**src/rtl/hazard_pkg.sv**
```systemverilog
// hazard_pkg
// Shared types and constants for the pipeline hazard controller:
//   reg_idx_t           - 4-bit architectural register index
//   hz_state_t          - controller FSM state (RUN, MEM_WAIT)
//   MEM_TIMEOUT_DEFAULT - default maximum number of memory wait cycles
//   load_use_hit()      - load-use hazard detection between Decode and Execute
package hazard_pkg;

    typedef logic [3:0] reg_idx_t;

    typedef enum logic [0:0] {
        RUN      = 1'b0,
        MEM_WAIT = 1'b1
    } hz_state_t;

    localparam int MEM_TIMEOUT_DEFAULT = 15;

    // A load in Execute whose destination is read by the Decode instruction.
    // Register 0 is an ordinary register here, so no zero-index exclusion.
    function automatic logic load_use_hit(
        input logic     is_load,
        input reg_idx_t rd,
        input reg_idx_t ra,
        input logic     use_a,
        input reg_idx_t rb,
        input logic     use_b
    );
        return is_load & ((use_a & (ra == rd)) | (use_b & (rb == rd)));
    endfunction

endpackage

```
**src/rtl/hazard_perf_cnt.sv**
```systemverilog
// hazard_perf_cnt
// Lost-cycle performance counters for the hazard controller.
// Ports:
//   clk, rst_n  - core clock, asynchronous active-low reset
//   stall_any   - at least one pipeline register is held this cycle
//   flush_any   - at least one pipeline register is flushed this cycle
//   stall_cnt   - cycles with any stall (wraps modulo 2^CNT_W)
//   flush_cnt   - cycles with any flush (wraps modulo 2^CNT_W)
module hazard_perf_cnt #(
    parameter int CNT_W = 32
) (
    input  logic             clk,
    input  logic             rst_n,
    input  logic             stall_any,
    input  logic             flush_any,
    output logic [CNT_W-1:0] stall_cnt,
    output logic [CNT_W-1:0] flush_cnt
);

    logic [CNT_W-1:0] stall_cnt_r;
    logic [CNT_W-1:0] flush_cnt_r;

    // Stall-cycle counter, wraps naturally on overflow.
    always_ff @(posedge clk or negedge rst_n) begin
        if (!rst_n) begin
            stall_cnt_r <= {CNT_W{1'b0}};
        end else if (stall_any) begin
            stall_cnt_r <= stall_cnt_r + CNT_W'(1);
        end else begin
            stall_cnt_r <= stall_cnt_r;
        end
    end

    // Flush-cycle counter, wraps naturally on overflow.
    always_ff @(posedge clk or negedge rst_n) begin
        if (!rst_n) begin
            flush_cnt_r <= {CNT_W{1'b0}};
        end else if (flush_any) begin
            flush_cnt_r <= flush_cnt_r + CNT_W'(1);
        end else begin
            flush_cnt_r <= flush_cnt_r;
        end
    end

    assign stall_cnt = stall_cnt_r;
    assign flush_cnt = flush_cnt_r;

endmodule

```
**src/rtl/pipeline_hazard_ctrl.sv**
```systemverilog
// pipeline_hazard_ctrl
// Hazard controller for the 5-stage core: load-use stalls, taken-branch
// flushes and a full-pipeline freeze while a data-memory access waits for ack.
// Optional feature macro: HAZARD_PERF_CNT_EN (instantiates the lost-cycle
// counters; when undefined the counter outputs are tied to zero).
// Ports:
//   clk, rst_n                 - core clock, asynchronous active-low reset
//   RegA_D, RegB_D, useA_D/B_D - Decode source registers and their use flags
//   Rd_E, memtoreg_E           - Execute destination register, Execute is a load
//   branch_taken_E             - branch/PC write resolved taken in Execute
//   mem_req_M, mem_ack         - Memory-stage data access request and completion
//   stall_F/D/E/M              - hold the corresponding pipeline register
//   flush_D/E                  - turn the corresponding pipeline register into a bubble
//   mem_timeout                - sticky: memory wait reached MEM_TIMEOUT cycles
//   stall_cnt, flush_cnt       - performance counters
module pipeline_hazard_ctrl
    import hazard_pkg::*;
#(
    parameter int MEM_TIMEOUT = MEM_TIMEOUT_DEFAULT,
    parameter int CNT_W       = 32
) (
    input  logic             clk,
    input  logic             rst_n,
    input  reg_idx_t         RegA_D,
    input  reg_idx_t         RegB_D,
    input  logic             useA_D,
    input  logic             useB_D,
    input  reg_idx_t         Rd_E,
    input  logic             memtoreg_E,
    input  logic             branch_taken_E,
    input  logic             mem_req_M,
    input  logic             mem_ack,
    output logic             stall_F,
    output logic             stall_D,
    output logic             stall_E,
    output logic             stall_M,
    output logic             flush_D,
    output logic             flush_E,
    output logic             mem_timeout,
    output logic [CNT_W-1:0] stall_cnt,
    output logic [CNT_W-1:0] flush_cnt
);

    localparam int WCNT_W = $clog2(MEM_TIMEOUT + 1);
    localparam logic [WCNT_W-1:0] WCNT_MAX = WCNT_W'(MEM_TIMEOUT);

    hz_state_t         state_r;
    hz_state_t         state_next_s;
    logic [WCNT_W-1:0] wcnt_r;
    logic [WCNT_W-1:0] wcnt_next_s;
    logic              mem_timeout_r;
    logic              lu_s;
    logic              mem_stall_s;

    assign lu_s        = load_use_hit(memtoreg_E, Rd_E, RegA_D, useA_D, RegB_D, useB_D);
    // First cycle of an unacknowledged access: still RUN, so stall combinationally.
    assign mem_stall_s = mem_req_M & ~mem_ack;

    // FSM state register.
    always_ff @(posedge clk or negedge rst_n) begin
        if (!rst_n) begin
            state_r <= RUN;
        end else begin
            state_r <= state_next_s;
        end
    end

    // Next-state logic.
    always_comb begin
        state_next_s = state_r;
        case (state_r)
            RUN: begin
                if (mem_stall_s) begin
                    state_next_s = MEM_WAIT;
                end else begin
                    state_next_s = RUN;
                end
            end
            MEM_WAIT: begin
                if (mem_ack) begin
                    state_next_s = RUN;
                end else begin
                    state_next_s = MEM_WAIT;
                end
            end
            default: state_next_s = RUN;
        endcase
    end

    // Stall/flush outputs; priority is memory wait, then taken branch, then load-use.
    always_comb begin
        stall_F = 1'b0;
        stall_D = 1'b0;
        stall_E = 1'b0;
        stall_M = 1'b0;
        flush_D = 1'b0;
        flush_E = 1'b0;
        case (state_r)
            RUN: begin
                if (mem_stall_s) begin
                    stall_F = 1'b1;
                    stall_D = 1'b1;
                    stall_E = 1'b1;
                    stall_M = 1'b1;
                end else if (branch_taken_E) begin
                    // Flushing Decode also resolves any concurrent load-use.
                    flush_D = 1'b1;
                    flush_E = 1'b1;
                end else if (lu_s) begin
                    stall_F = 1'b1;
                    stall_D = 1'b1;
                    flush_E = 1'b1;
                end else begin
                    stall_F = 1'b0;
                end
            end
            MEM_WAIT: begin
                // Hazard inputs are frozen here; the pipeline releases in the ack cycle.
                if (!mem_ack) begin
                    stall_F = 1'b1;
                    stall_D = 1'b1;
                    stall_E = 1'b1;
                    stall_M = 1'b1;
                end else begin
                    stall_F = 1'b0;
                end
            end
            default: begin
                stall_F = 1'b0;
            end
        endcase
    end

    // Wait-counter next value: cleared on entry, saturating count while waiting.
    always_comb begin
        wcnt_next_s = wcnt_r;
        if ((state_r == RUN) && (state_next_s == MEM_WAIT)) begin
            wcnt_next_s = {WCNT_W{1'b0}};
        end else if ((state_r == MEM_WAIT) && (wcnt_r != WCNT_MAX)) begin
            wcnt_next_s = wcnt_r + WCNT_W'(1);
        end else begin
            wcnt_next_s = wcnt_r;
        end
    end

    // Wait-counter register.
    always_ff @(posedge clk or negedge rst_n) begin
        if (!rst_n) begin
            wcnt_r <= {WCNT_W{1'b0}};
        end else begin
            wcnt_r <= wcnt_next_s;
        end
    end

    // Sticky timeout flag; the FSM itself keeps waiting for the ack.
    always_ff @(posedge clk or negedge rst_n) begin
        if (!rst_n) begin
            mem_timeout_r <= 1'b0;
        end else if ((state_r == MEM_WAIT) && (wcnt_next_s == WCNT_MAX)) begin
            mem_timeout_r <= 1'b1;
        end else begin
            mem_timeout_r <= mem_timeout_r;
        end
    end

    assign mem_timeout = mem_timeout_r;

`ifdef HAZARD_PERF_CNT_EN
    logic stall_any_s;
    logic flush_any_s;

    assign stall_any_s = stall_F | stall_D | stall_E | stall_M;
    assign flush_any_s = flush_D | flush_E;

    hazard_perf_cnt #(
        .CNT_W (CNT_W)
    ) u_perf_cnt (
        .clk       (clk),
        .rst_n     (rst_n),
        .stall_any (stall_any_s),
        .flush_any (flush_any_s),
        .stall_cnt (stall_cnt),
        .flush_cnt (flush_cnt)
    );
`else
    assign stall_cnt = {CNT_W{1'b0}};
    assign flush_cnt = {CNT_W{1'b0}};
`endif

endmodule

```
**config.mk**
```make
export PLATFORM = ihp-sg13g2
export DESIGN_NAME = pipeline_hazard_ctrl
export DESIGN_NICKNAME = d
export VERILOG_FILES = /design/src/rtl/hazard_pkg.sv /design/src/rtl/hazard_perf_cnt.sv /design/src/rtl/pipeline_hazard_ctrl.sv
export SDC_FILE = /design/constraint.sdc
export NUM_CORES = 1
export LEC_CHECK = 0
export CORE_AREA = 18 18 81 84
export DETAILED_ROUTE_END_ITERATION = 8
export DIE_AREA = 0 0 99 102
export DONT_BUFFER_PORTS = 1
export PLACE_DENSITY = 0.51
export SLEW_MARGIN = 10
export SYNTH_ARGS = -nofsm -noshare
export SYNTH_HDL_FRONTEND = slang
export SYNTH_HIERARCHICAL = 1
export SYNTH_SLANG_ARGS = --single-unit
```
**constraint.sdc**
```tcl
create_clock -name clk -period 1.8 [get_ports clk]
set_input_delay 0.54 -clock clk [delete_from_list [all_inputs] [get_ports clk]]
set_output_delay 0.54 -clock clk [all_outputs]
set_load 0.01 [all_outputs]
```
# Yosys cells after proc, flatten, opt, wreduce, memory -nomap -nowiden
# Cells that the tools add are included.
dict set report word_totals {
  register_bits 6
  input_bits 20
  out_inout_bits 71
  word_cells 33
}
dict set report op_classes {
  n_addsub 1
  n_eq_ne 4
  muxes 15
  bitwise_logic 7
  n_reduce_logical 3
}
# operator n
set ops {}
lappend ops {{$mux 1} 11}
lappend ops {{$eq 4x4->1} 2}
lappend ops {{$mux 4} 2}
lappend ops {{$add 4x1->4 const B} 1}
lappend ops {{$and 1x1->1} 4}
lappend ops {{$eq 4x4->1 const B} 1}
lappend ops {{$ne 4x4->1 const B} 1}
lappend ops {{$pmux 1 s2} 2}
lappend ops {{$logic_and 1x1->1} 3}
lappend ops {{$not 1->1} 2}
lappend ops {{$or 1x1->1} 1}

# Longest topological paths before layout
# Gate-level depths: netlist of the first run.
dict set report logic_depth {
  ltp_word 8
  mapped_depth 5
  depth_no_buf 4
}

# Worst setup path after synthesis of the first run
# OpenSTA, ideal clock, no wires.
dict set report synth_timing {
  path_kind {input-to-output}
  start {input RegB_D[3]}
  end {output stall_F}
  t_arrival_ps 1111
  required_ps 1260
  slack_ps 149
  stages 5
  path_buffers 1
  cell_sequence {xor2_1 nor3_1 a22oi_1 o21ai_1 buf_1}
}
dict set report synth_between {
  elab_chain_cells 8
}
# element line
set synth_rtl {}
lappend synth_rtl {{start: declaration} pipeline_hazard_ctrl.sv:25} ;# input reg_idx_t RegB_D,
lappend synth_rtl {{$eq 4x4->1} hazard_pkg.sv:28} ;# return is_load & ((use_a & (ra == rd)) | (use_b & (rb == rd)));
lappend synth_rtl {{$and 1x1->1} hazard_pkg.sv:28}
lappend synth_rtl {{$or 1x1->1} hazard_pkg.sv:28}
lappend synth_rtl {{$and 1x1->1} hazard_pkg.sv:28}
lappend synth_rtl {{$mux 1 (3 in a row)} n/a}
lappend synth_rtl {{$pmux 1 s2} n/a}
lappend synth_rtl {{end: declaration} pipeline_hazard_ctrl.sv:33} ;# output logic stall_F,
# Every way passes these cells.

# Final worst setup path of the first run
dict set report layout_timing {
  start {input Rd_E[1]}
  end {output stall_F}
}
dict set report layout_between {
  elab_chain_cells 8
  elab_cells_between_ends 10
  classes_between {eq/ne (2); mux (4); bitwise (4)}
}
# element line
set layout_rtl {}
lappend layout_rtl {{start: declaration} pipeline_hazard_ctrl.sv:28} ;# input reg_idx_t Rd_E,
lappend layout_rtl {{$eq 4x4->1} hazard_pkg.sv:28}
lappend layout_rtl {{$and 1x1->1} hazard_pkg.sv:28}
lappend layout_rtl {{$or 1x1->1 *} hazard_pkg.sv:28}
lappend layout_rtl {{$and 1x1->1 *} hazard_pkg.sv:28}
lappend layout_rtl {{$mux 1 * (3 in a row)} n/a}
lappend layout_rtl {{$pmux 1 s2 *} n/a}
# Mark *: on every way between the ends. The rest lies on a longest branch, timed or not.

==> report_table.html, run 1 <==
<table>
<tr><th>Metric</th><th>Value</th></tr>
<tr><th colspan="2">STA</th></tr>
<tr><td>Final Setup Violations</td><td>0</td></tr>
<tr><td>Tightest hold margin</td><td>~0.31 ns</td></tr>
<tr><td>Max frequency</td><td>609 MHz</td></tr>
<tr><td>Worst setup slack after layout</td><td>0.159 ns</td></tr>
<tr><td>Setup repair after global routing missed its margin</td><td>no</td></tr>
<tr><td>Setup tns final</td><td>0 ns</td></tr>
<tr><td>Worst clock skew</td><td>about 0.0019 ns</td></tr>
<tr><td>Number of max-fanout violations in the final report</td><td>0</td></tr>
<tr><td>Actual transition at the worst max-transition pin</td><td>0.264 ns</td></tr>
<tr><td>Hold Vio Cnt, Final</td><td>0</td></tr>
<tr><td>Count of final max-slew check failures</td><td>0</td></tr>
<tr><td>Final period utilization</td><td>91.2%</td></tr>
<tr><td>Relative max-transition margin</td><td>between 80% and 90%</td></tr>
<tr><td>Final period demand of the worst path</td><td>roughly 1.6 ns</td></tr>
<tr><th colspan="2">Clock network</th></tr>
<tr><td>CTS Buffer Depth</td><td>2</td></tr>
<tr><td>Clk pin slew, worst setup/hold paths</td><td>0.04 ns</td></tr>
<tr><td>Number of H-tree levels</td><td>1</td></tr>
<tr><td>Insertion delay to the later sink of the worst-skew pair</td><td>0.14 ns</td></tr>
<tr><td>TritonCTS clock tree</td><td>done</td></tr>
<tr><td>Post-CTS Setup Bufs</td><td>0</td></tr>
<tr><td>Post-CTS Hold Buffers</td><td>0</td></tr>
<tr><td>Clk sinks</td><td>6</td></tr>
<tr><td>Clock root buffer master</td><td>sg13g2_buf_2</td></tr>
<tr><td>Number of buffers created by CTS</td><td>3</td></tr>
<tr><td>Number of instances resized during post-cts repair</td><td>0</td></tr>
<tr><th colspan="2">Die</th></tr>
<tr><td>Floorplan core area</td><td>~0.004 mm²</td></tr>
<tr><td>Starting density of the core</td><td>around 30%</td></tr>
<tr><td>Number of top-level pins</td><td>91</td></tr>
<tr><td>Well Taps</td><td>0</td></tr>
<tr><td>Die Y-Extent</td><td>slightly above 100 µm</td></tr>
<tr><td>DIE AREA</td><td>slightly above 0.01 mm²</td></tr>
<tr><td>Die outline width</td><td>around 99 µm</td></tr>
<tr><td># rows</td><td>17</td></tr>
<tr><th colspan="2">Global routing</th></tr>
<tr><td>Remaining global-route overflow</td><td>0</td></tr>
<tr><td>Number of global-route vias before repair</td><td>roughly 490</td></tr>
<tr><td>Fraction of Metal3 tracks used by global routing</td><td>6.47%</td></tr>
<tr><td>Metal2 Usage GRT</td><td>between 10 and 15%</td></tr>
<tr><td>Total Routing Usage GR</td><td>4.21%</td></tr>
<tr><td>Wire length of the first global-routing pass</td><td>around 4400 µm</td></tr>
<tr><td>Metal4 GRT Util</td><td>0%</td></tr>
<tr><td>Pin count of the biggest net entering global routing</td><td>7</td></tr>
<tr><td>GR peak layer</td><td>Metal2</td></tr>
<tr><td>Number of antenna violations at the first check in global routing</td><td>0</td></tr>
<tr><th colspan="2">Synthesis</th></tr>
<tr><td>Cell Area, Synth</td><td>~0.0012 mm²</td></tr>
<tr><td>Syn avg cell area</td><td>between 10 and 15 µm²</td></tr>
<tr><td>Most area-consuming cells after synthesis</td><td>sg13g2_buf_1 (40%), sg13g2_dfrbpq_1 (24%), sg13g2_xor2_1 (7.2%)</td></tr>
<tr><td>Fraction of post-synthesis cell area in the top cell type by area</td><td>between 30% and 40%</td></tr>
<tr><td>Number of standard cells after synthesis</td><td>approximately 120</td></tr>
<tr><td>Total of warnings raised by yosys</td><td>3</td></tr>
<tr><td>Register bit count reported by yosys</td><td>6</td></tr>
<tr><td>Post-synthesis cell type with the largest combined area</td><td>sg13g2_buf_1</td></tr>
<tr><td>Post-synth cell types</td><td>18</td></tr>
<tr><td>Sequential fraction of the synthesis area</td><td>about 24%</td></tr>
<tr><th colspan="2">Detailed routing</th></tr>
<tr><td>Drt initial violations</td><td>18</td></tr>
<tr><td>Detailed Routing Iterations Pass 1</td><td>4</td></tr>
<tr><td>Mean number of vias per cell</td><td>approximately 3.7</td></tr>
<tr><td>Drt total wl</td><td>3060 µm</td></tr>
<tr><td>Average wire length per cell after detail routing</td><td>26.2 µm</td></tr>
<tr><td>Final routed DRC violation total</td><td>0</td></tr>
<tr><td>Routed via count</td><td>between 400 and 500</td></tr>
<tr><td>Remaining number of nets flagged by the antenna check after routing</td><td>0</td></tr>
<tr><th colspan="2">Layout</th></tr>
<tr><td>Area growth from synthesis to layout</td><td>0.451%</td></tr>
<tr><td>Final design area excluding fillers</td><td>approximately 0.0012 mm²</td></tr>
<tr><td>Most common cell after layout, fill and taps aside</td><td>sg13g2_tielo</td></tr>
<tr><td>N_diodes</td><td>0</td></tr>
<tr><td>Fraction of layout cells with a size suffix above 1</td><td>about 2.6%</td></tr>
<tr><td>Commonest cells after routing, fill and taps aside</td><td>sg13g2_tielo (64), sg13g2_inv_1 (7), sg13g2_nand3_1 (7), sg13g2_xor2_1 (6), sg13g2_dfrbpq_1 (6)</td></tr>
<tr><td>Net count reported at finish</td><td>139</td></tr>
<tr><td>Filler instances</td><td>roughly 280</td></tr>
<tr><td>Non-filler cells, final</td><td>between 100 and 150</td></tr>
<tr><th colspan="2">Power</th></tr>
<tr><td>Part of the power in registers</td><td>about three fifths</td></tr>
<tr><td>Worst voltage drop across the vdd grid</td><td>roughly 0.96 mV</td></tr>
<tr><td>Comb power frac</td><td>between 20% and 30%</td></tr>
<tr><td>Switch Pwr</td><td>about 90 µW</td></tr>
<tr><td>Internal power component</td><td>248 µW</td></tr>
<tr><td>Static Leakage</td><td>~0.17 µW</td></tr>
<tr><td>Clock share of power</td><td>between 10% and 20%</td></tr>
<tr><td>Sw frac</td><td>roughly 27%</td></tr>
<tr><td>Power per unit of standard cell area</td><td>roughly 280 mW/mm²</td></tr>
<tr><th colspan="2">Setup path</th></tr>
<tr><td>Worst reg-to-reg setup slack</td><td>approximately 1.0 ns</td></tr>
<tr><td>Critical path launch point type</td><td>input port</td></tr>
<tr><td>Crit-path max FO</td><td>2</td></tr>
<tr><td>Slowest cell on the critical path</td><td>sg13g2_o21ai_1</td></tr>
<tr><td>CP Cell Sequence</td><td>xor2_1 &gt; nor3_1 &gt; a22oi_1 &gt; o21ai_1</td></tr>
<tr><td>Worst endpoint data arrival time</td><td>approximately 1.1 ns</td></tr>
<tr><td>Crit-path max cell delay</td><td>roughly 0.25 ns</td></tr>
<tr><td>Crit Path Category</td><td>in2out</td></tr>
<tr><td>Required time of the critical path</td><td>approximately 1.3 ns</td></tr>
<tr><td>Worst Setup End Kind</td><td>output port</td></tr>
<tr><th colspan="2">Run status</th></tr>
<tr><td>Status</td><td>finished, final reports clean</td></tr>
<tr><th colspan="2">Place</th></tr>
<tr><td>Number of placed instances, taps included</td><td>roughly 110</td></tr>
<tr><td>Pre-CTS setup slack</td><td>roughly 0.14 ns</td></tr>
<tr><td>Half-perimeter wire length after placement</td><td>approximately 2800 µm</td></tr>
<tr><td>Placed instance area</td><td>0.00118 mm²</td></tr>
<tr><td>Gp weighted congestion</td><td>between 0.6 and 0.7</td></tr>
<tr><td>Total of buffers placed on input and output ports</td><td>0</td></tr>
<tr><th colspan="2">Min path</th></tr>
<tr><td>Class of the worst hold path</td><td>reg2reg</td></tr>
<tr><th colspan="2">Run</th></tr>
<tr><td>Count of max-cap constraint violations</td><td>0</td></tr>
</table>
[cells by family after synthesis]
family          share of synthesized area [%]
compound gates                           9.63
xor+xnor                                 9.64
buf+inv                                  42.9
flops                                    24.4
other cells                             0.602
simple gates                             12.8
[layer usage]
metal   share of wire (%)  wire length (µm)  vias up
Metal5                  0                 0        -
Metal4               0.69                21        0
Metal3                 43              1310        5
Metal2                 57              1730      179
Metal1                  -                 -      245
[worst max-delay path, delay by kind of cell]
kind	cells	cell delay, ns
AO/OA/AOI/OAI	2	0.36
AND/OR/NAND/NOR	1	0.11
XOR/XNOR	1	0.09
[state kept, by name (all words and copies together) (netlist names)]
| signal | flops |
|---|---|
| mem_timeout | 1 |
| state_r | 1 |
| wcnt_r | 4 |
[cell type report]
type,count,area [µm²],area share [%]
inverters,7,38.1,3.15
clock buffers,3,27.2,2.25
multi-input cells,37,386,31.9
tie cells,64,464,38.4
flip-flops and latches,6,294,24.3
[power groups by stage]
stage / Sequential (µW) / Combinational [µW] / Clock (µW)
global placement: 211 / 61.4 / 0
floorplan: 208 / 84.8 / 0
global route: 212 / 81.0 / 71.7
finish: 210 / 69.1 / 62.1
CTS: 209 / 62.2 / 63.8
detailed placement: 211 / 62.5 / 0
[through the flow]
| stage | total power [µW] | utilization [%] |
|---|---|---|
| after floorplan | 293 | - |
| after global placement | 272 | 29.5 |
| after detailed placement | 274 | 29.5 |
| after CTS | 335 | 30.2 |
| after global routing | 365 | 30.2 |
| final | 341 | 30.2 |
[synth_stat cells]
cell type        instances
sg13g2_buf_1            66
sg13g2_inv_1             7
sg13g2_nand3_1           7
sg13g2_dfrbpq_1          6
sg13g2_xor2_1            6
sg13g2_a21oi_1           5
sg13g2_o21ai_1           4
sg13g2_nor3_1            3
sg13g2_a22oi_1           2
sg13g2_and2_1            2
sg13g2_xnor2_1           2
sg13g2_a21o_1            1
sg13g2_nand2_1           1
sg13g2_nand2b_1          1
sg13g2_nand3b_1          1
sg13g2_nor2_1            1
sg13g2_nor2b_1           1
sg13g2_tielo             1
[path summary, 6_finish.rpt]
path	from	end	cells past startpoint
setup / recovery	Rd_E[1]	stall_F	4
hold / removal	mem_timeout	mem_timeout	2
setup reg to reg	state_r	state_r	3
max in group asynchronous	rst_n	wcnt_r[3]	0
hold reg to reg	mem_timeout	mem_timeout	2
min in group asynchronous	rst_n	mem_timeout	0
Note: power is estimated with default switching activity, not from simulation.
==> run 2: changes to the inputs <==
- REMOVE_ABC_BUFFERS: not set -> 1
==> run 2 against run 1 <==
Compared with the run above: critical path depth increased by 1; sequential power about the same; final cell count rose by 0.85%; sequential cell count unchanged; global-route usage is 0.37 points lower; clock skew up 0.0014 ns; hold slack improved by 0.0032 ns; register-to-register slack barely moved; die area is the same; sequential share of layout area decreased by 0.14 points; critical path type unchanged; largest power group unchanged; highest routed layer is now Metal3.
==> report_table.html, run 2 (synthesis results as in run 1) <==
<table>
<tr><th>Metric</th><th>Value</th></tr>
<tr><th colspan="2">Run status</th></tr>
<tr><td>Status</td><td>finished, final reports clean</td></tr>
<tr><th colspan="2">Clock network</th></tr>
<tr><td>TritonCTS clock tree</td><td>done</td></tr>
<tr><td>Post-CTS Hold Buffers</td><td>0</td></tr>
<tr><td>Clock root buffer master</td><td>sg13g2_buf_2</td></tr>
<tr><td>CTS Buffer Depth</td><td>2</td></tr>
<tr><td>Insertion delay to the later sink of the worst-skew pair</td><td>about 0.14 ns</td></tr>
<tr><td>Number of H-tree levels</td><td>1</td></tr>
<tr><td>Clk sinks</td><td>6</td></tr>
<tr><td>Number of instances resized during post-cts repair</td><td>0</td></tr>
<tr><td>Number of buffers created by CTS</td><td>3</td></tr>
<tr><td>Post-CTS Setup Bufs</td><td>0</td></tr>
<tr><td>Clk pin slew, worst setup/hold paths</td><td>approximately 0.04 ns</td></tr>
<tr><th colspan="2">Layout</th></tr>
<tr><td>N_diodes</td><td>0</td></tr>
<tr><td>Area growth from synthesis to layout</td><td>1.05%</td></tr>
<tr><td>Net count reported at finish</td><td>140</td></tr>
<tr><td>Biggest register</td><td>wcnt_r</td></tr>
<tr><td>Number of flip-flops under the largest register name</td><td>4</td></tr>
<tr><td>Commonest cells after routing, fill and taps aside</td><td>sg13g2_tielo (64), sg13g2_inv_1 (7), sg13g2_nand3_1 (7), sg13g2_xor2_1 (6), sg13g2_dfrbpq_1 (6)</td></tr>
<tr><td>Most common cell after layout, fill and taps aside</td><td>sg13g2_tielo</td></tr>
<tr><td>Fraction of layout cells with a size suffix above 1</td><td>between 2 and 3%</td></tr>
<tr><th colspan="2">Detailed routing</th></tr>
<tr><td>Drt total wl</td><td>approximately 3000 µm</td></tr>
<tr><td>Mean number of vias per cell</td><td>3.50</td></tr>
<tr><td>Final routed DRC violation total</td><td>0</td></tr>
<tr><td>Routed via count</td><td>a little over 400</td></tr>
<tr><td>Detailed Routing Iterations Pass 1</td><td>2</td></tr>
<tr><td>Drt initial violations</td><td>22</td></tr>
<tr><td>Remaining number of nets flagged by the antenna check after routing</td><td>0</td></tr>
<tr><td>Average wire length per cell after detail routing</td><td>around 25 µm</td></tr>
<tr><th colspan="2">Power</th></tr>
<tr><td>Static Leakage</td><td>approximately 0.17 µW</td></tr>
<tr><td>Worst voltage drop across the vdd grid</td><td>0.334 mV</td></tr>
<tr><td>Power per unit of standard cell area</td><td>around 280 mW/mm²</td></tr>
<tr><th colspan="2">Place</th></tr>
<tr><td>Half-perimeter wire length after placement</td><td>approximately 2700 µm</td></tr>
<tr><td>Gp weighted congestion</td><td>~0.6</td></tr>
<tr><td>Total of buffers placed on input and output ports</td><td>0</td></tr>
<tr><th colspan="2">Setup path</th></tr>
<tr><td>Crit-path max FO</td><td>2</td></tr>
<tr><td>Worst reg-to-reg setup slack</td><td>between 1 and 1.5 ns</td></tr>
<tr><td>CP Cell Sequence</td><td>xor2_1 &gt; nor3_1 &gt; a22oi_1 &gt; o21ai_1 &gt; buf_1</td></tr>
<tr><td>Count of buffer and inverter cells on the critical path</td><td>1</td></tr>
<tr><td>Worst Setup End Kind</td><td>output port</td></tr>
<tr><td>Required time of the critical path</td><td>1.26 ns</td></tr>
<tr><td>Crit Path Category</td><td>in2out</td></tr>
<tr><td>Worst endpoint data arrival time</td><td>between 1 and 1.5 ns</td></tr>
<tr><td>Crit-path max cell delay</td><td>approximately 0.15 ns</td></tr>
<tr><td>Slowest cell on the critical path</td><td>sg13g2_buf_1</td></tr>
<tr><td>CP top delay family</td><td>compound AO/OA/AOI/OAI gates</td></tr>
<tr><td>Critical path launch point type</td><td>input port</td></tr>
<tr><th colspan="2">STA</th></tr>
<tr><td>Final period demand of the worst path</td><td>around 1.7 ns</td></tr>
<tr><td>Relative max-transition margin</td><td>92.0%</td></tr>
<tr><td>Number of max-fanout violations in the final report</td><td>0</td></tr>
<tr><td>Tightest hold margin</td><td>roughly 0.31 ns</td></tr>
<tr><td>Setup repair after global routing missed its margin</td><td>no</td></tr>
<tr><td>Final Setup Violations</td><td>0</td></tr>
<tr><td>Count of final max-slew check failures</td><td>0</td></tr>
<tr><td>Max frequency</td><td>~600 MHz</td></tr>
<tr><td>Final period utilization</td><td>approximately 93%</td></tr>
<tr><td>Actual transition at the worst max-transition pin</td><td>between 0.2 and 0.25 ns</td></tr>
<tr><td>Worst clock skew</td><td>between 0.003 and 0.004 ns</td></tr>
<tr><td>Hold Vio Cnt, Final</td><td>0</td></tr>
<tr><td>Setup tns final</td><td>0 ns</td></tr>
<tr><th colspan="2">Die</th></tr>
<tr><td>Number of top-level pins</td><td>91</td></tr>
<tr><td>DIE AREA</td><td>~0.010 mm²</td></tr>
<tr><td>Die Y-Extent</td><td>around 100 µm</td></tr>
<tr><td>Well Taps</td><td>0</td></tr>
<tr><td># rows</td><td>17</td></tr>
<tr><td>Starting density of the core</td><td>approximately 30%</td></tr>
<tr><td>Floorplan core area</td><td>between 0.004 and 0.005 mm²</td></tr>
<tr><td>Die outline width</td><td>99 µm</td></tr>
<tr><th colspan="2">Global routing</th></tr>
<tr><td>Number of global-route vias before repair</td><td>a little under 500</td></tr>
<tr><td>Wire length of the first global-routing pass</td><td>roughly 4000 µm</td></tr>
<tr><td>Total Routing Usage GR</td><td>3.85%</td></tr>
<tr><td>Number of antenna violations at the first check in global routing</td><td>0</td></tr>
<tr><td>Pin count of the biggest net entering global routing</td><td>7</td></tr>
<tr><td>Remaining global-route overflow</td><td>0</td></tr>
<tr><th colspan="2">Min path</th></tr>
<tr><td>Class of the worst hold path</td><td>reg2reg</td></tr>
<tr><th colspan="2">Run</th></tr>
<tr><td>Count of max-cap constraint violations</td><td>0</td></tr>
</table>
## run 2: cell count changes in the layout (fill, tap and decap cells not counted)
cell          change
sg13g2_buf_1      +1
## run 2: path summary, 6_finish.rpt
path | from | end | cells past startpoint
worst max-delay path | RegB_D[3] | stall_F | 5
min in group asynchronous | rst_n | wcnt_r[3] | 0
worst min register to register | mem_timeout | mem_timeout | 2
max in group asynchronous | rst_n | wcnt_r[2] | 0
worst max register to register | state_r | state_r | 3
worst min-delay path | mem_timeout | mem_timeout | 2
## run 2: worst register-to-register path: cells and delay by family, from the launching register on
family,cells,stage delay (ns)
compound gates,1,0.15
flops,1,0.24
buf+inv,2,0.24
## run 2: where the power goes
group / switching, µW / internal [µW] / total (µW)
clock network: 28.9 / 32.7 / 61.7
registers: 12.8 / 198 / 210
logic: 51.2 / 18.4 / 69.6
total: 92.9 / 249 / 342
## run 2: area by class of cell
class,count,area [µm²]
clock buffers,3,27.2
fillers,284,2790
inverters,7,38.1
multi-input cells,37,386
flip-flops and latches,6,294
tie cells,64,464
repair buffers,1,7.26
## run 2: per-layer routing
| layer | wire length (µm) | track usage [%] | vias up |
|---|---|---|---|
| Metal1 | - | - | 246 |
| Metal5 | 0 | 0 | - |
| Metal2 | 1610 | 9.26 | 167 |
| Metal4 | 0 | 0 | 0 |
| Metal3 | 1340 | 6.39 | 0 |
## run 2: stage by stage
stage	power [µW]	utilization [%]	setup slack [ns]	cells	cell area, µm²
finish	342	30.4	0.133	118	1220
global route	358	30.4	0.0927	118	1220
CTS	335	30.4	0.143	118	1220
detailed placement	275	29.7	0.150	115	1190
global placement	274	29.7	0.156	115	1190
floorplan	265	-	0.220	114	1180
==> run 3: changes to the inputs <==
- PLACE_DENSITY: 0.51 -> not set
- PLACE_DENSITY_LB_ADDON: not set -> 0.1
==> run 3 against run 2 <==
Compared with the run above: final cell count is 0.85% lower; die area is the same; clock skew rose by 0.0013 ns; combinational power decreased by 0.7%; count of clock-buffer cells in the layout unchanged; largest power group unchanged; hold slack got worse by 0.0025 ns; sequential share of layout area increased by 0.14 points; via count increased by 2.7%; core utilization is 0.18 points lower; clock power increased by 8.9%; cell area down 0.60%.
==> report_table.html, run 3 (synthesis results as in run 1) <==
<table>
<tr><th>Metric</th><th>Value</th></tr>
<tr><th colspan="2">Clock network</th></tr>
<tr><td>CTS Buffer Depth</td><td>2</td></tr>
<tr><td>Number of instances resized during post-cts repair</td><td>0</td></tr>
<tr><td>TritonCTS clock tree</td><td>done</td></tr>
<tr><td>Insertion delay to the later sink of the worst-skew pair</td><td>about 0.15 ns</td></tr>
<tr><td>Number of H-tree levels</td><td>1</td></tr>
<tr><td>Clock root buffer master</td><td>sg13g2_buf_2</td></tr>
<tr><td>Clk sinks</td><td>6</td></tr>
<tr><td>Post-CTS Setup Bufs</td><td>0</td></tr>
<tr><td>Number of buffers created by CTS</td><td>3</td></tr>
<tr><td>Clk pin slew, worst setup/hold paths</td><td>around 0.04 ns</td></tr>
<tr><td>Post-CTS Hold Buffers</td><td>0</td></tr>
<tr><th colspan="2">Setup path</th></tr>
<tr><td>Required time of the critical path</td><td>about 1.3 ns</td></tr>
<tr><td>Worst Reg2Reg Path Length in Cells</td><td>3</td></tr>
<tr><td>Critical path launch point type</td><td>input port</td></tr>
<tr><td>Crit-path max FO</td><td>2</td></tr>
<tr><td>Crit Path Category</td><td>in2out</td></tr>
<tr><td>Worst endpoint data arrival time</td><td>roughly 1.1 ns</td></tr>
<tr><td>Worst Setup End Kind</td><td>output port</td></tr>
<tr><th colspan="2">STA</th></tr>
<tr><td>Worst clock skew</td><td>approximately 0.0046 ns</td></tr>
<tr><td>Final period demand of the worst path</td><td>about 1.6 ns</td></tr>
<tr><td>Relative max-transition margin</td><td>89.0%</td></tr>
<tr><td>Final Setup Violations</td><td>0</td></tr>
<tr><td>Tightest hold margin</td><td>0.312 ns</td></tr>
<tr><td>Worst setup slack after layout</td><td>roughly 0.16 ns</td></tr>
<tr><td>Hold Vio Cnt, Final</td><td>0</td></tr>
<tr><td>Setup repair after global routing missed its margin</td><td>no</td></tr>
<tr><td>Setup tns final</td><td>0 ns</td></tr>
<tr><td>Actual transition at the worst max-transition pin</td><td>roughly 0.28 ns</td></tr>
<tr><td>Final period utilization</td><td>91.2%</td></tr>
<tr><td>Number of max-fanout violations in the final report</td><td>0</td></tr>
<tr><td>Max frequency</td><td>approximately 610 MHz</td></tr>
<tr><td>Count of final max-slew check failures</td><td>0</td></tr>
<tr><th colspan="2">Die</th></tr>
<tr><td>Well Taps</td><td>0</td></tr>
<tr><td># rows</td><td>17</td></tr>
<tr><td>Starting density of the core</td><td>between 30% and 40%</td></tr>
<tr><td>Number of top-level pins</td><td>91</td></tr>
<tr><td>Die Y-Extent</td><td>approximately 100 µm</td></tr>
<tr><td>DIE AREA</td><td>0.0101 mm²</td></tr>
<tr><td>Die outline width</td><td>roughly 99 µm</td></tr>
<tr><td>Floorplan core area</td><td>about 0.0040 mm²</td></tr>
<tr><th colspan="2">Layout</th></tr>
<tr><td>Most common cell after layout, fill and taps aside</td><td>sg13g2_tielo</td></tr>
<tr><td>Filler instances</td><td>289</td></tr>
<tr><td>Fraction of layout cells with a size suffix above 1</td><td>between 2 and 3%</td></tr>
<tr><td>N_diodes</td><td>0</td></tr>
<tr><td>Final design area excluding fillers</td><td>between 0.001 and 0.0015 mm²</td></tr>
<tr><td>Commonest cells after routing, fill and taps aside</td><td>sg13g2_tielo (64), sg13g2_inv_1 (7), sg13g2_nand3_1 (7), sg13g2_xor2_1 (6), sg13g2_dfrbpq_1 (6)</td></tr>
<tr><td>Area growth from synthesis to layout</td><td>0.451%</td></tr>
<tr><td>Net count reported at finish</td><td>around 140</td></tr>
<tr><td>Biggest register</td><td>wcnt_r</td></tr>
<tr><td>Number of flip-flops under the largest register name</td><td>4</td></tr>
<tr><th colspan="2">Detailed routing</th></tr>
<tr><td>Routed via count</td><td>around 420</td></tr>
<tr><td>Drt total wl</td><td>~3000 µm</td></tr>
<tr><td>Mean number of vias per cell</td><td>between 3 and 4</td></tr>
<tr><td>Wire length on Metal3</td><td>between 1000 and 1500 µm</td></tr>
<tr><td>Drt initial violations</td><td>63</td></tr>
<tr><td>Detailed Routing Iterations Pass 1</td><td>4</td></tr>
<tr><td>Metal4 WL post-DR</td><td>11 µm</td></tr>
<tr><td>Final routed DRC violation total</td><td>0</td></tr>
<tr><td>Average wire length per cell after detail routing</td><td>~26 µm</td></tr>
<tr><td>Remaining number of nets flagged by the antenna check after routing</td><td>0</td></tr>
<tr><td>Routed length on Metal2</td><td>between 1500 and 2000 µm</td></tr>
<tr><th colspan="2">Run status</th></tr>
<tr><td>Status</td><td>finished, final reports clean</td></tr>
<tr><th colspan="2">Global routing</th></tr>
<tr><td>Wire length of the first global-routing pass</td><td>approximately 4100 µm</td></tr>
<tr><td>Remaining global-route overflow</td><td>0</td></tr>
<tr><td>Number of antenna violations at the first check in global routing</td><td>0</td></tr>
<tr><td>Total Routing Usage GR</td><td>between 4 and 5%</td></tr>
<tr><td>Pin count of the biggest net entering global routing</td><td>7</td></tr>
<tr><td>Number of global-route vias before repair</td><td>between 500 and 600</td></tr>
<tr><th colspan="2">Power</th></tr>
<tr><td>Static Leakage</td><td>between 0.15 and 0.2 µW</td></tr>
<tr><td>Worst voltage drop across the vdd grid</td><td>roughly 0.85 mV</td></tr>
<tr><td>Power per unit of standard cell area</td><td>286 mW/mm²</td></tr>
<tr><th colspan="2">Place</th></tr>
<tr><td>Gp weighted congestion</td><td>between 0.5 and 0.6</td></tr>
<tr><td>Total of buffers placed on input and output ports</td><td>0</td></tr>
<tr><td>Pre-CTS setup slack</td><td>0.142 ns</td></tr>
<tr><td>Placed instance area</td><td>between 0.001 and 0.0015 mm²</td></tr>
<tr><td>Half-perimeter wire length after placement</td><td>about 2700 µm</td></tr>
<tr><th colspan="2">Min path</th></tr>
<tr><td>Class of the worst hold path</td><td>reg2reg</td></tr>
<tr><td>Number of cells traversed by the worst hold path</td><td>2</td></tr>
<tr><th colspan="2">Run</th></tr>
<tr><td>Count of max-cap constraint violations</td><td>0</td></tr>
</table>
run 3: power breakdown:
part	internal (µW)	switching, µW
logic	18.0	51.1
registers	197	12.2
clock network	32.8	34.2
total	248	97.5
run 3: area by class of cell:
type,instances,area [µm²],share of cell area (%)
tie,64,464,38.4
clock buffer,3,27.2,2.25
sequential,6,294,24.3
multi-input combinational,37,386,31.9
inverter,7,38.1,3.15
run 3: layer usage:
layer / share of wire [%] / vias to the layer above / GRT usage [%]
Metal5: 0 / - / 0
Metal4: 0.37 / 0 / 0.0470
Metal3: 45 / 4 / 6.50
Metal2: 55 / 175 / 9.92
Metal1: - / 245 / -
run 3: worst paths after layout:
path / start / slack (ns) / to
max in group asynchronous: rst_n / 1.29 / state_r
min: mem_timeout / 0.31 / mem_timeout
max: RegB_D[3] / 0.16 / stall_F
min in group asynchronous: rst_n / 0.48 / wcnt_r[1]
max reg2reg: state_r / 1.05 / state_r
min reg2reg: mem_timeout / 0.31 / mem_timeout
run 3: critical path, stage by stage:
cell            delay, ns
sg13g2_xor2_1        0.09
sg13g2_nor3_1        0.11
sg13g2_a22oi_1       0.11
sg13g2_o21ai_1       0.26
run 3: stage by stage:
stage | util, % | total power (µW) | cells
after floorplan | - | 265 | 114
after global placement | 29.5 | 273 | 114
after detailed placement | 29.5 | 273 | 114
after CTS | 30.2 | 339 | 117
after global routing | 30.2 | 364 | 117
final | 30.2 | 346 | 117
